<file path="config.mk">
export PLATFORM = ihp-sg13g2
export DESIGN_NAME = paridade_arbitro
export DESIGN_NICKNAME = d
export VERILOG_FILES = /design/src/rtl/paridade_pkg.sv /design/src/rtl/paridade_arbitro_paridade.sv /design/src/rtl/paridade_arbitro.sv
export SDC_FILE = /design/constraint.sdc
export NUM_CORES = 1
export LEC_CHECK = 0
export ABC_AREA = 1
export BUFFER_PORTS_ARGS = -buffer_cell sg13g2_buf_4
export CORE_MARGIN = 18
export CORE_UTILIZATION = 45
export CTS_CLUSTER_DIAMETER = 120
export CTS_CLUSTER_SIZE = 4
export DETAILED_ROUTE_END_ITERATION = 10
export GPL_ROUTABILITY_DRIVEN = 0
export HOLD_SLACK_MARGIN = 0.08
export PLACE_DENSITY = 0.74
export SYNTH_ARGS = -nofsm -noshare
export SYNTH_HDL_FRONTEND = slang
export SYNTH_SLANG_ARGS = --single-unit
</file>
<file path="constraint.sdc">
create_clock -name clk -period 1.68 [get_ports clk]
set_input_delay 0.504 -clock clk [delete_from_list [all_inputs] [get_ports clk]]
set_output_delay 0.504 -clock clk [all_outputs]
set_load 0.1 [all_outputs]
</file>
<file path="src/rtl/paridade_pkg.sv">
// Shared definitions for the paridade arbiter: FSM encodings, default word width,
// statistics counter width and a saturating increment helper.
package paridade_pkg;

  typedef enum logic [1:0] {
    IDLE = 2'd0,
    CALC = 2'd1,
    RESP = 2'd2
  } state_t;

  localparam int DEF_DATA_W = 8;
  localparam int STAT_W     = 16;

  function automatic logic [STAT_W-1:0] sat_inc(input logic [STAT_W-1:0] v);
    return (&v) ? v : v + 1'b1;
  endfunction

endpackage

</file>
<file path="src/rtl/paridade_arbitro_paridade.sv">
// Shared combinational parity unit: XOR-reduction of the input word.
// Latency: zero (purely combinational). Backpressure: none, no handshake.
module paridade #(
  parameter int DATA_W = 8
) (
  input  logic [DATA_W-1:0] data_in,
  output logic              parity_out
);

  assign parity_out = ^data_in;

endmodule

</file>
<file path="src/rtl/paridade_arbitro.sv">
// Round-robin arbiter sharing one parity unit between N_REQ requesters; optional stats via PARIDADE_STATS_EN.
// Latency: accept at cycle t, result valid after the t+2 edge; one word per 3 cycles.
// Backpressure: result held until res_ready; no grant is issued until the result is taken.
module paridade_arbitro
  import paridade_pkg::*;
#(
  parameter int N_REQ   = 4,
  parameter int DATA_W  = DEF_DATA_W,
  parameter int PAR_ODD = 0
) (
  input  logic                      clk,
  input  logic                      rst,
  input  logic [N_REQ-1:0]          req_valid,
  input  logic [N_REQ*DATA_W-1:0]   req_data,
  output logic [N_REQ-1:0]          req_ready,
  output logic                      res_valid,
  output logic                      res_parity,
  output logic [$clog2(N_REQ)-1:0]  res_id,
  input  logic                      res_ready,
  output logic                      busy
`ifdef PARIDADE_STATS_EN
  ,
  output logic [STAT_W-1:0]         stat_odd_cnt,
  output logic [STAT_W-1:0]         stat_total_cnt
`endif
);

  localparam int ID_W = $clog2(N_REQ);

  state_t            state_q, state_d;
  logic [ID_W-1:0]   ptr_q;
  logic [ID_W-1:0]   id_q;
  logic [ID_W-1:0]   gnt_idx;
  logic              gnt_found;
  logic [DATA_W-1:0] data_q;
  logic              par_raw;
  logic              par_odd_b;
  logic              hs;
  int                idx_i;

  assign par_odd_b = (PAR_ODD != 0);
  assign hs        = res_valid && res_ready;
  assign busy      = (state_q != IDLE);
  assign res_id    = id_q;

  paridade #(.DATA_W(DATA_W)) u_paridade (
    .data_in    (data_q),
    .parity_out (par_raw)
  );

  // Scan from the farthest candidate back to ptr so the closest one at/after ptr wins.
  always_comb begin
    gnt_found = 1'b0;
    gnt_idx   = '0;
    idx_i     = 0;
    for (int k = N_REQ - 1; k >= 0; k--) begin
      idx_i = int'(ptr_q) + k;
      if (idx_i >= N_REQ) idx_i = idx_i - N_REQ;
      if (req_valid[idx_i]) begin
        gnt_found = 1'b1;
        gnt_idx   = idx_i[ID_W-1:0];
      end
    end
  end

  always_ff @(posedge clk) begin
    if (rst) state_q <= IDLE;
    else     state_q <= state_d;
  end

  always_comb begin
    state_d   = state_q;
    req_ready = '0;
    case (state_q)
      IDLE: begin
        if (gnt_found) begin
          req_ready[gnt_idx] = 1'b1;
          state_d            = CALC;
        end
      end
      CALC:    state_d = RESP;
      RESP:    if (hs) state_d = IDLE;
      default: state_d = IDLE;
    endcase
  end

  always_ff @(posedge clk) begin
    if (rst) begin
      ptr_q      <= '0;
      id_q       <= '0;
      data_q     <= '0;
      res_valid  <= 1'b0;
      res_parity <= 1'b0;
    end else begin
      if (state_q == IDLE && gnt_found) begin
        data_q <= req_data[gnt_idx*DATA_W +: DATA_W];
        id_q   <= gnt_idx;
      end
      if (state_q == CALC) begin
        res_parity <= par_raw ^ par_odd_b;
        res_valid  <= 1'b1;
      end
      if (state_q == RESP && hs) begin
        res_valid <= 1'b0;
        ptr_q     <= (id_q == ID_W'(N_REQ - 1)) ? '0 : id_q + 1'b1;
      end
    end
  end

`ifdef PARIDADE_STATS_EN
  // res_parity already carries the odd-parity inversion; undo it to count raw XOR results.
  always_ff @(posedge clk) begin
    if (rst) begin
      stat_odd_cnt   <= '0;
      stat_total_cnt <= '0;
    end else if (hs) begin
      stat_total_cnt <= sat_inc(stat_total_cnt);
      if (res_parity ^ par_odd_b) stat_odd_cnt <= sat_inc(stat_odd_cnt);
    end
  end
`else
  // Statistics counters are not built in this configuration.
`endif

endmodule

</file>
==> flow_metrics.env, run 1 <==
export IMPL_min_from="res_id[1]"
export IMPL_clk_pin_slew_ps=30
export IMPL_fin_skew_ps=3.940
export IMPL_first_global_vias=1605
export IMPL_track_usage=0.07781
export IMPL_grt_max_degree=9
export IMPL_tap_cells=0
export IMPL_initial_core_util=0.4794
export IMPL_synth_comb_area_leader="simple AND/OR/NAND/NOR gates"
export IMPL_worstPathArrival_ps=1450
export IMPL_setup_ws_ps=-276.7
export IMPL_post_place_cells=274
export IMPL_max_stage_delay_ps=140
export IMPL_place_area_um2=3286
export IMPL_pwr_density_cell_nw_per_um2=347.9
export IMPL_grt_overflow_total=0
export IMPL_cts_tree="done"
export IMPL_min_path_cells=2
export IMPL_r2r_start="ptr_q[0]"
export IMPL_crit_chain="buf_8, nor2_2, nor2_2, buf_1, nand2_2, nand2_2, nand2_2, nand3_1, nand2_2, buf_2, nor3_2, buf_8"
export IMPL_status="finished, violations left"
export IMPL_critPathLaunchType="input pin"
export IMPL_relSlewSlack=0.9009
export IMPL_yosys_area_share_simple=0.3962
export IMPL_clockBufferDepth=2
export IMPL_clkSinkCount=16
export IMPL_critPathKind="input pin to output pin"
export IMPL_avgSynthCellArea_um2=12.07
export IMPL_hold_viol=0
export IMPL_wl_metal2_um=3526
export IMPL_cap_viol_max_count=0
export IMPL_yosysWarnings=1
export IMPL_ys_types=24
export IMPL_rsz0062_at_grt="yes"
export IMPL_drive_above_1_share=0.3805
export IMPL_cts_max_level=2
export IMPL_r2r_end="data_q[5]"
export IMPL_cts_hold_buffers=0
export IMPL_crit_buf_inv=4
export IMPL_end_kind="output pin"
export IMPL_synth_xor_area_frac=0.06265
export IMPL_fin_area_um2=3812
export IMPL_wl_per_cell_um=21.03
export IMPL_drc=0
export IMPL_ant_nets=0
export IMPL_coreArea_um2=4834
export IMPL_min_path_type="register to register"
export IMPL_violations="negative setup slack"
export IMPL_critPathRequiredTime_ps=1180
export IMPL_wl_um=6247
export IMPL_io_buffers=47
export IMPL_p_total_uw=1326
export IMPL_fmax_ghz=0.5111
export IMPL_setup_violations=4
export IMPL_worstMarginPinSlew_ps=248.4
export IMPL_muxShareOfSynthArea=0
export IMPL_critical_path_top_delay_family="simple AND/OR/NAND/NOR gates"
export IMPL_synth_compound_area_share=0.1041
export IMPL_io_pins=48
export IMPL_drtIter0Drc=92
export IMPL_final_cells=297
export IMPL_netlist_area_um2=2317
export IMPL_drv_slew=0
export IMPL_routed_via_density=5.259
export IMPL_grt_pass1_wl_um=9813
export IMPL_ys_seq_area_frac=0.3383
export IMPL_whs_ps=328.7
export IMPL_finalCritPeriodShare=1.165
export IMPL_wl_metal4_um=473
export IMPL_die_y_um=107.8
export IMPL_die_area_um2=11610
export IMPL_clk_insertion_delay_late_ps=180
export IMPL_reg2reg_slack_ps=10
export IMPL_dr_wl_metal3_um=2247
export IMPL_n_antenna_cell=0
export IMPL_cpMaxStageDelayCell="buf_8"
export IMPL_dp_hpwl_um=4527
export IMPL_syn2layout_area_growth_pct=64.53
export IMPL_min_delay_worst_endpoint="res_id[1]"
export IMPL_period_needed_ps=1957
export IMPL_clock_root_buffer="buf_4"
export IMPL_vias=1562
export IMPL_dp_slack_ps=-233.5
export IMPL_syn_inst=192
export IMPL_top_layer="Metal4"
export IMPL_cts_made_buffers=5
export IMPL_chipWidth_um=107.8
export IMPL_drv_fanout=0
export IMPL_antenna_found_initial=0
export IMPL_fin_nets=338
export IMPL_critPathMaxFanout=5
export IMPL_p_leak_uw=0.1027
export IMPL_rows=18
export IMPL_first_pass_iters=4
export IMPL_ys_ff_latch=16
export IMPL_cpMostUsedCell="nand2_2"
export IMPL_ir_worst_vdd_v=0.003473
export IMPL_r2r_cells=14
logic make-up (layout without fill, tap and decap cells):
kind of cell,count (synthesis),in the layout
simple gates,108,108
buf+inv,31,121
compound gates,26,26
flops,16,16
xor+xnor,10,10
other cells,1,16
through the flow:
| step | util | setup TNS [ps] |
|---|---|---|
| 5_1_grt | 0.7887 | -2441 |
| 2_1_floorplan | - | -1080 |
| 6_report | 0.7887 | -1062 |
| 3_5_place_dp | 0.6798 | -2159 |
| 3_3_place_gp | 0.6798 | -1459 |
| 4_1_cts | 0.7650 | -802.2 |
how the worst max path moves through the flow:
stage	to	slack (ps)	depth (start not counted)	startpoint
finish	req_ready[2]	-280	12	req_valid[1]
global route	req_ready[2]	-390	10	ptr_q[0]
CTS	req_ready[2]	-180	12	req_valid[0]
detailed placement	req_ready[0]	-230	11	req_valid[3]
global placement	req_ready[0]	-170	11	req_valid[2]
floorplan	req_ready[0]	-340	10	req_valid[1]
flip-flops by register name, summed over array words and instances (netlist names):
register    flops
data_q          8
ptr_q           2
res_id          2
res_parity      1
res_valid       1
state_q         2
worst register-to-register path, stage by stage, from the launching register on:
cell and delay (ps):
dfrbpq_2 260, xor2_1 210, nand2_1 120, nand2_2 50, nand2_2 60, nand3_1 60, buf_1 90, nand2_2 90
buf_2 100, buf_2 100, buf_2 120, nand3_1 50, nand3_1 100, nor2b_1 110, nor2b_2 40
metal layers:
layer | up-vias | GRT usage
Metal5 | - | 0
Metal4 | 0 | 0.01059
Metal3 | 63 | 0.1005
Metal2 | 676 | 0.2160
Metal1 | 823 | -
power by group:
group / total, uW / internal, uW / switching, uW
Combinational: 525 / 241 / 284
Clock: 193 / 109 / 83.9
Sequential: 608 / 585 / 23.5
repair_timing:
action	CTS	global route
setup buffers	22	13
resized for setup	29	25
setup endpoints to repair	9	12
pin swaps	13	16
synthesized netlist by cell type (all sizes together):
cell     n  area [um2]
buf      9       99.79
nor2    24       185.1
nand3   25       226.8
dfrbpq  16       783.8
xor2     2       29.03
nor2b   19       186.9
nand4    3       32.66
nand2   31       228.6
nor3     4       36.29
a21o     1       12.70
and3     1       12.70
o21ai    4       36.29
a21oi   20       181.4
inv     22       121.6
tiehi    1       7.258
a22oi    1       10.85
nand2b   1       9.072
xnor2    8       116.1
area by class of cell:
cell class | count | area, um2
Sequential cell | 16 | 785.6
Inverter | 22 | 147.0
Timing Repair Buffer | 94 | 1243
Fill cell | 195 | 1022
Clock buffer | 5 | 72.58
Tie cell | 16 | 116.1
Multi-Input combinational cell | 144 | 1448
placed cells by master, fill, tap and decap left out, types with 4 or more instances in the layout:
cell,count
buf_1,37
nor2b_2,4
buf_4,45
dfrbpq_1,15
nand3_1,25
nor2_1,9
nand2_1,10
nor2_2,15
buf_2,5
tiehi,16
a21oi_1,19
inv_1,17
nand2_2,21
buf_8,9
nor2b_1,15
o21ai_1,4
xnor2_1,8
No activity file was read; power rests on OpenSTA's default activity.
==> inputs of run 2 (changes only) <==
ABC_AREA = default   (was 1)
PLACE_DENSITY = 0.76   (was 0.74)
==> run 2 against run 1 <==
  * The flow still finishes with violations (negative setup slack)
  * Area after synthesis shrank 9.6%
  * Clock power shrank 26%
  * Largest cell class unchanged
  * Sequential share of layout area grew 4.8 points
  * Clock skew fell by 1.0 ps
  * Die area decreased by 6.5%
==> flow_metrics.env, run 2 <==
export IMPL_drc=0
export IMPL_wl_metal4_um=42
export IMPL_synth_main_ff_cell="dfrbpq_1"
export IMPL_fin_skew_ps=2.938
export IMPL_avgSynthCellArea_um2=15.06
export IMPL_vias=1153
export IMPL_clkSinkCount=16
export IMPL_grt_pass1_wl_um=7963
export IMPL_p_leak_uw=0.1047
export IMPL_crit_chain="buf_16, mux2_1, a221oi_1, buf_1, nand2_2, a21oi_2, buf_8"
export IMPL_regMostFlops="data_q"
export IMPL_first_pass_iters=4
export IMPL_whs_ps=328.7
export IMPL_cpMaxStageDelayCell="a221oi_1"
export IMPL_period_needed_ps=1793
export IMPL_power_frac_seq=0.532
export IMPL_fin_nets=262
export IMPL_p_switching_uw=314.7
export IMPL_fin_tns_setup_ps=-272.2
export IMPL_clock_root_buffer="buf_2"
export IMPL_dp_hpwl_um=4076
export IMPL_min_path_type="register to register"
export IMPL_antenna_found_initial=0
export IMPL_layout_cells_most_common="buf_4"
export IMPL_rows=17
export IMPL_power_frac_comb=0.342
export IMPL_intPower_uw=810.2
export IMPL_wl_metal2_um=2939
export IMPL_yosysWarnings=1
export IMPL_drv_fanout=0
export IMPL_track_usage=0.06759
export IMPL_syn2layout_area_growth_pct=47.40
export IMPL_yosys_area_top_type_share=0.3744
export IMPL_cts_made_buffers=5
export IMPL_ant_nets=0
export IMPL_grt_max_degree=9
export IMPL_critical_path_top_delay_family="buffers and inverters"
export IMPL_max_stage_delay_ps=220
export IMPL_layout_common_cells="40 x buf_4, 21 x inv_1, 17 x buf_1, 16 x dfrbpq_1, 16 x tiehi"
export IMPL_critPathRequiredTime_ps=1180
export IMPL_first_global_vias=1257
export IMPL_fin_area_um2=3086
export IMPL_finalCritPeriodShare=1.067
export IMPL_worstPathArrival_ps=1290
export IMPL_coreArea_um2=4349
export IMPL_clk_insertion_delay_late_ps=180
export IMPL_yosysMostFrequentCell="inv_1"
export IMPL_cap_viol_max_count=0
export IMPL_relSlewSlack=0.9149
export IMPL_io_buffers=47
export IMPL_synth_top_cell_by_area="dfrbpq_1"
export IMPL_drive_above_1_share=0.3394
export IMPL_ys_ff_latch=16
export IMPL_synth_common_cells="22 x inv_1, 16 x dfrbpq_1, 12 x a21oi_1"
export IMPL_cts_max_level=2
export IMPL_largest_reg_flops=8
export IMPL_ys_seq_area_frac=0.3744
export IMPL_critPathMaxFanout=5
export IMPL_critPathLaunchType="input pin"
export IMPL_pwr_density_cell_nw_per_um2=364.5
export IMPL_die_area_um2=10860
export IMPL_routed_via_density=5.217
export IMPL_die_y_um=104.2
export IMPL_critPathKind="input pin to output pin"
export IMPL_tap_cells=0
export IMPL_fmax_ghz=0.5577
export IMPL_initial_core_util=0.4814
export IMPL_end_kind="output pin"
export IMPL_setup_ws_ps=-113.2
export IMPL_syn_inst=139
export IMPL_clockBufferDepth=2
export IMPL_ys_types=29
export IMPL_netlist_area_um2=2094
export IMPL_chipWidth_um=104.2
export IMPL_drv_slew=0
export IMPL_hold_viol=0
export IMPL_place_area_um2=2921
export IMPL_wl_per_cell_um=22.35
export IMPL_drtIter0Drc=64
export IMPL_status="finished, violations left"
export IMPL_cts_tree="done"
export IMPL_setup_violations=4
export IMPL_crit_buf_inv=3
export IMPL_cts_hold_buffers=0
export IMPL_clk_pin_slew_ps=50
export IMPL_wl_um=4939
export IMPL_grt_overflow_total=0
export IMPL_rsz0062_at_grt="yes"
export IMPL_violations="negative setup slack"
export IMPL_clock_power_share=0.127
export IMPL_io_pins=48
export IMPL_fillers=210
export IMPL_dr_wl_metal3_um=1958
export IMPL_synth_area_top_cells="dfrbpq_1 37%, a221oi_1 6.9%, mux2_2 6.7%, inv_1 5.7%, a21oi_1 5.2%"
export IMPL_switching_share=0.2798
export IMPL_worstMarginPinSlew_ps=213.5
export IMPL_ir_worst_vdd_v=0.002843
export IMPL_n_antenna_cell=0
[run 2: cell types whose count changed in the layout (fill, tap and decap cells not counted), sizes merged, moves of 5 or more]
cell	change
nor2	-15
mux2	+10
nand3	-24
nor2b	-11
buf	-26
nand2	-24
o21ai	+5
nand2b	+7
a21oi	-5
a221oi	+10
[run 2: timing repair]
action / 4_1_cts / 5_1_grt
endpoints found under the setup margin: 4 / 6
gates resized for setup: 7 / 4
pin swaps: 2 / 4
setup buffers: 2 / 2
[run 2: metrics by stage]
| stage | utilization | setup WS [ps] | std cells | total power, uW |
|---|---|---|---|---|
| after floorplan | - | -216.7 | 154 | 858.5 |
| after global placement | 0.6717 | -91.06 | 212 | 961.6 |
| after detailed placement | 0.6717 | -147.3 | 212 | 970.9 |
| after CTS | 0.7013 | -117.2 | 219 | 1124 |
| after global routing | 0.7096 | -146.3 | 221 | 1177 |
| final | 0.7096 | -113.2 | 221 | 1125 |
[run 2: tightest hold or removal path, stage by stage, from the launching register on]
cell and delay [ps]:
dfrbpq_1 210, a21oi_1 50, nor3_1 40
[run 2: final timing paths]
path / from / to / slack [ps] / depth (start not counted)
hold reg to reg: state_q[0] / res_valid / 330 / 2
setup / recovery: req_valid[0] / req_ready[1] / -110 / 7
setup reg to reg: ptr_q[1] / data_q[2] / 100 / 7
hold / removal: state_q[0] / res_valid / 330 / 2
[run 2: final cells by class]
cell class | count | area (um2) | share of cell area
Clock buffer | 5 | 45.36 | 0.01470
Timing Repair Buffer | 68 | 927.2 | 0.3004
Multi-Input combinational cell | 94 | 1092 | 0.3539
Inverter | 22 | 121.6 | 0.03939
Sequential cell | 16 | 783.8 | 0.2540
Tie cell | 16 | 116.1 | 0.03762
[run 2: kinds of logic after synthesis]
kind of cell | count (synthesis) | synth area share
xor gates and xnor gates | 8 | 0.05546
AOI/OAI and AO/OA | 36 | 0.1915
muxes | 10 | 0.09272
other | 1 | 0.003466
buffers and inverters | 28 | 0.1118
DFF | 16 | 0.3744
and+or+nand+nor | 40 | 0.1707
[run 2: power by group through the flow]
stage                     sequential, uW  combinational (uW)  clock (uW)
after floorplan                      642                 216           0
after global placement               604                 358           0
after detailed placement             605                 366           0
after CTS                            598                 381         145
after global routing                 601                 412         165
final                                598                 385         142
[run 2: layer usage]
layer   global-route usage  part of all wire
Metal2              0.1892              0.60
Metal3             0.09391              0.40
Metal4                   0            0.0085
Metal5                   0                 0
==> inputs of run 3 (changes only) <==
CTS_BUF_LIST = sg13g2_buf_8   (was default)
==> run 3 against run 2 <==
  * The flow still finishes with violations (negative setup slack)
  * Sequential power grew 0.7%
  * Count of clock-buffer cells in the layout is the same
  * Sequential cell count is the same
  * Sequential share of layout area shrank 0.88 points
  * Cell area grew 3.6%
  * Final cell count grew 0.45%
  * Power grew 17%
  * Worst setup slack gained 0.96 ps
  * Critical path depth shrank 1
  * Largest cell class unchanged
==> flow_metrics.env, run 3 (same netlist as run 2, synthesis figures left out) <==
export IMPL_coreArea_um2=4349
export IMPL_dp_hpwl_um=4076
export IMPL_regMostFlops="data_q"
export IMPL_end_kind="output pin"
export IMPL_track_usage=0.06720
export IMPL_first_pass_iters=4
export IMPL_power_frac_seq=0.458
export IMPL_wl_per_cell_um=23.02
export IMPL_p_switching_uw=337.7
export IMPL_grt_max_degree=9
export IMPL_intPower_uw=978.0
export IMPL_min_from="state_q[0]"
export IMPL_vias=1177
export IMPL_drc=0
export IMPL_min_path_cells=2
export IMPL_cts_max_level=2
export IMPL_wl_um=5110
export IMPL_fin_tns_setup_ps=-321.1
export IMPL_fin_nets=263
export IMPL_layout_cells_most_common="buf_4"
export IMPL_violations="negative setup slack"
export IMPL_r2r_cells=8
export IMPL_die_area_um2=10860
export IMPL_switching_share=0.2567
export IMPL_p_total_uw=1316
export IMPL_chipWidth_um=104.2
export IMPL_r2r_start="ptr_q[1]"
export IMPL_routed_via_density=5.302
export IMPL_clockBufferDepth=2
export IMPL_use_metal3=0.09525
export IMPL_pwr_density_cell_nw_per_um2=411.6
export IMPL_rows=17
export IMPL_clock_root_buffer="buf_8"
export IMPL_io_buffers=47
export IMPL_ir_worst_vdd_v=0.004662
export IMPL_clock_power_share=0.244
export IMPL_critPathLaunchType="input pin"
export IMPL_grtUsagemetal4=0
export IMPL_power_frac_comb=0.298
export IMPL_globalRoute_busiestLayer="Metal2"
export IMPL_hold_viol=0
export IMPL_initial_core_util=0.4814
export IMPL_worstMarginPinSlew_ps=202.3
export IMPL_critPathMaxFanout=5
export IMPL_antenna_found_initial=0
export IMPL_largest_reg_flops=8
export IMPL_drv_slew=0
export IMPL_critPathKind="input pin to output pin"
export IMPL_ant_nets=0
export IMPL_layout_common_cells="41 x buf_4, 21 x inv_1, 16 x dfrbpq_1, 16 x tiehi, 16 x buf_1"
export IMPL_place_area_um2=2921
export IMPL_die_y_um=104.2
export IMPL_grt_use_metal2=0.1856
export IMPL_drv_fanout=0
export IMPL_p_leak_uw=0.1037
export IMPL_rsz0062_at_grt="yes"
export IMPL_reg2reg_slack_ps=150
export IMPL_first_global_vias=1257
export IMPL_io_pins=48
export IMPL_r2r_end="data_q[2]"
export IMPL_fin_area_um2=3197
export IMPL_period_needed_ps=1792
export IMPL_syn2layout_area_growth_pct=52.69
export IMPL_min_delay_worst_endpoint="res_valid"
export IMPL_final_util=0.7351
export IMPL_drive_above_1_share=0.3514
export IMPL_fin_skew_ps=0.7572
export IMPL_fmax_ghz=0.5580
export IMPL_cts_tree="done"
export IMPL_tap_cells=0
export IMPL_drtIter0Drc=63
export IMPL_setup_violations=4
export IMPL_clk_insertion_delay_late_ps=140
export IMPL_setup_ws_ps=-112.3
export IMPL_finalCritPeriodShare=1.067
export IMPL_n_antenna_cell=0
export IMPL_cap_viol_max_count=0
export IMPL_critPathRequiredTime_ps=1180
export IMPL_cts_made_buffers=5
export IMPL_grt_pass1_wl_um=7992
export IMPL_status="finished, violations left"
export IMPL_min_path_type="register to register"
export IMPL_worstPathArrival_ps=1290
export IMPL_clk_pin_slew_ps=20
export IMPL_relSlewSlack=0.9193
export IMPL_fillers=188
export IMPL_cts_hold_buffers=0
export IMPL_grt_overflow_total=0
export IMPL_clkSinkCount=16
run 3: metrics by stage:
step / hold WS (ps) / setup slack, ps / std cells
final: 321.3 / -112.3 / 222
after global routing: 349.8 / -122.2 / 222
after CTS: 321.6 / -120.9 / 219
after detailed placement: 314.1 / -147.3 / 212
after global placement: 307.3 / -91.06 / 212
after floorplan: 298.4 / -216.7 / 154
run 3: critical path: stages:
cell	delay, ps
buf_16	60
mux2_1	120
a221oi_1	180
buf_1	130
and4_2	180
buf_8	120
run 3: area by class of cell:
type                    instances  area (um2)  share of cell area
clock buffers                   5       117.9             0.03689
inverters                      22       125.2             0.03916
multi-input cells              94        1096              0.3428
flip-flops and latches         16       783.8              0.2452
tie cells                      16       116.1             0.03632
repair buffers                 69       958.0              0.2997
run 3: how the worst max path moves through the flow:
stage | start | to | slack [ps] | cells past startpoint
after floorplan | req_valid[0] | req_ready[1] | -220 | 5
after global placement | req_valid[0] | req_ready[1] | -90 | 7
after detailed placement | req_valid[0] | req_ready[2] | -150 | 6
after CTS | req_valid[0] | req_ready[1] | -120 | 7
after global routing | req_valid[0] | req_ready[3] | -120 | 6
final | req_valid[0] | req_ready[3] | -110 | 6
run 3: repair_timing:
item,CTS,global route
setup endpoints to repair,5,9
gates resized for setup,8,10
setup buffers,2,3
pin swaps,2,4
run 3: metal layers:
layer	routed length, um	vias to the layer above
Metal5	0	-
Metal1	-	635
Metal3	1997	18
Metal2	3064	524
Metal4	48	0
run 3: power groups by stage:
stage,combinational [uW],sequential [uW],clock (uW)
after CTS,381,602,324
after global placement,358,604,0
final,392,602,322
after floorplan,216,642,0
after detailed placement,366,605,0
after global routing,419,606,343
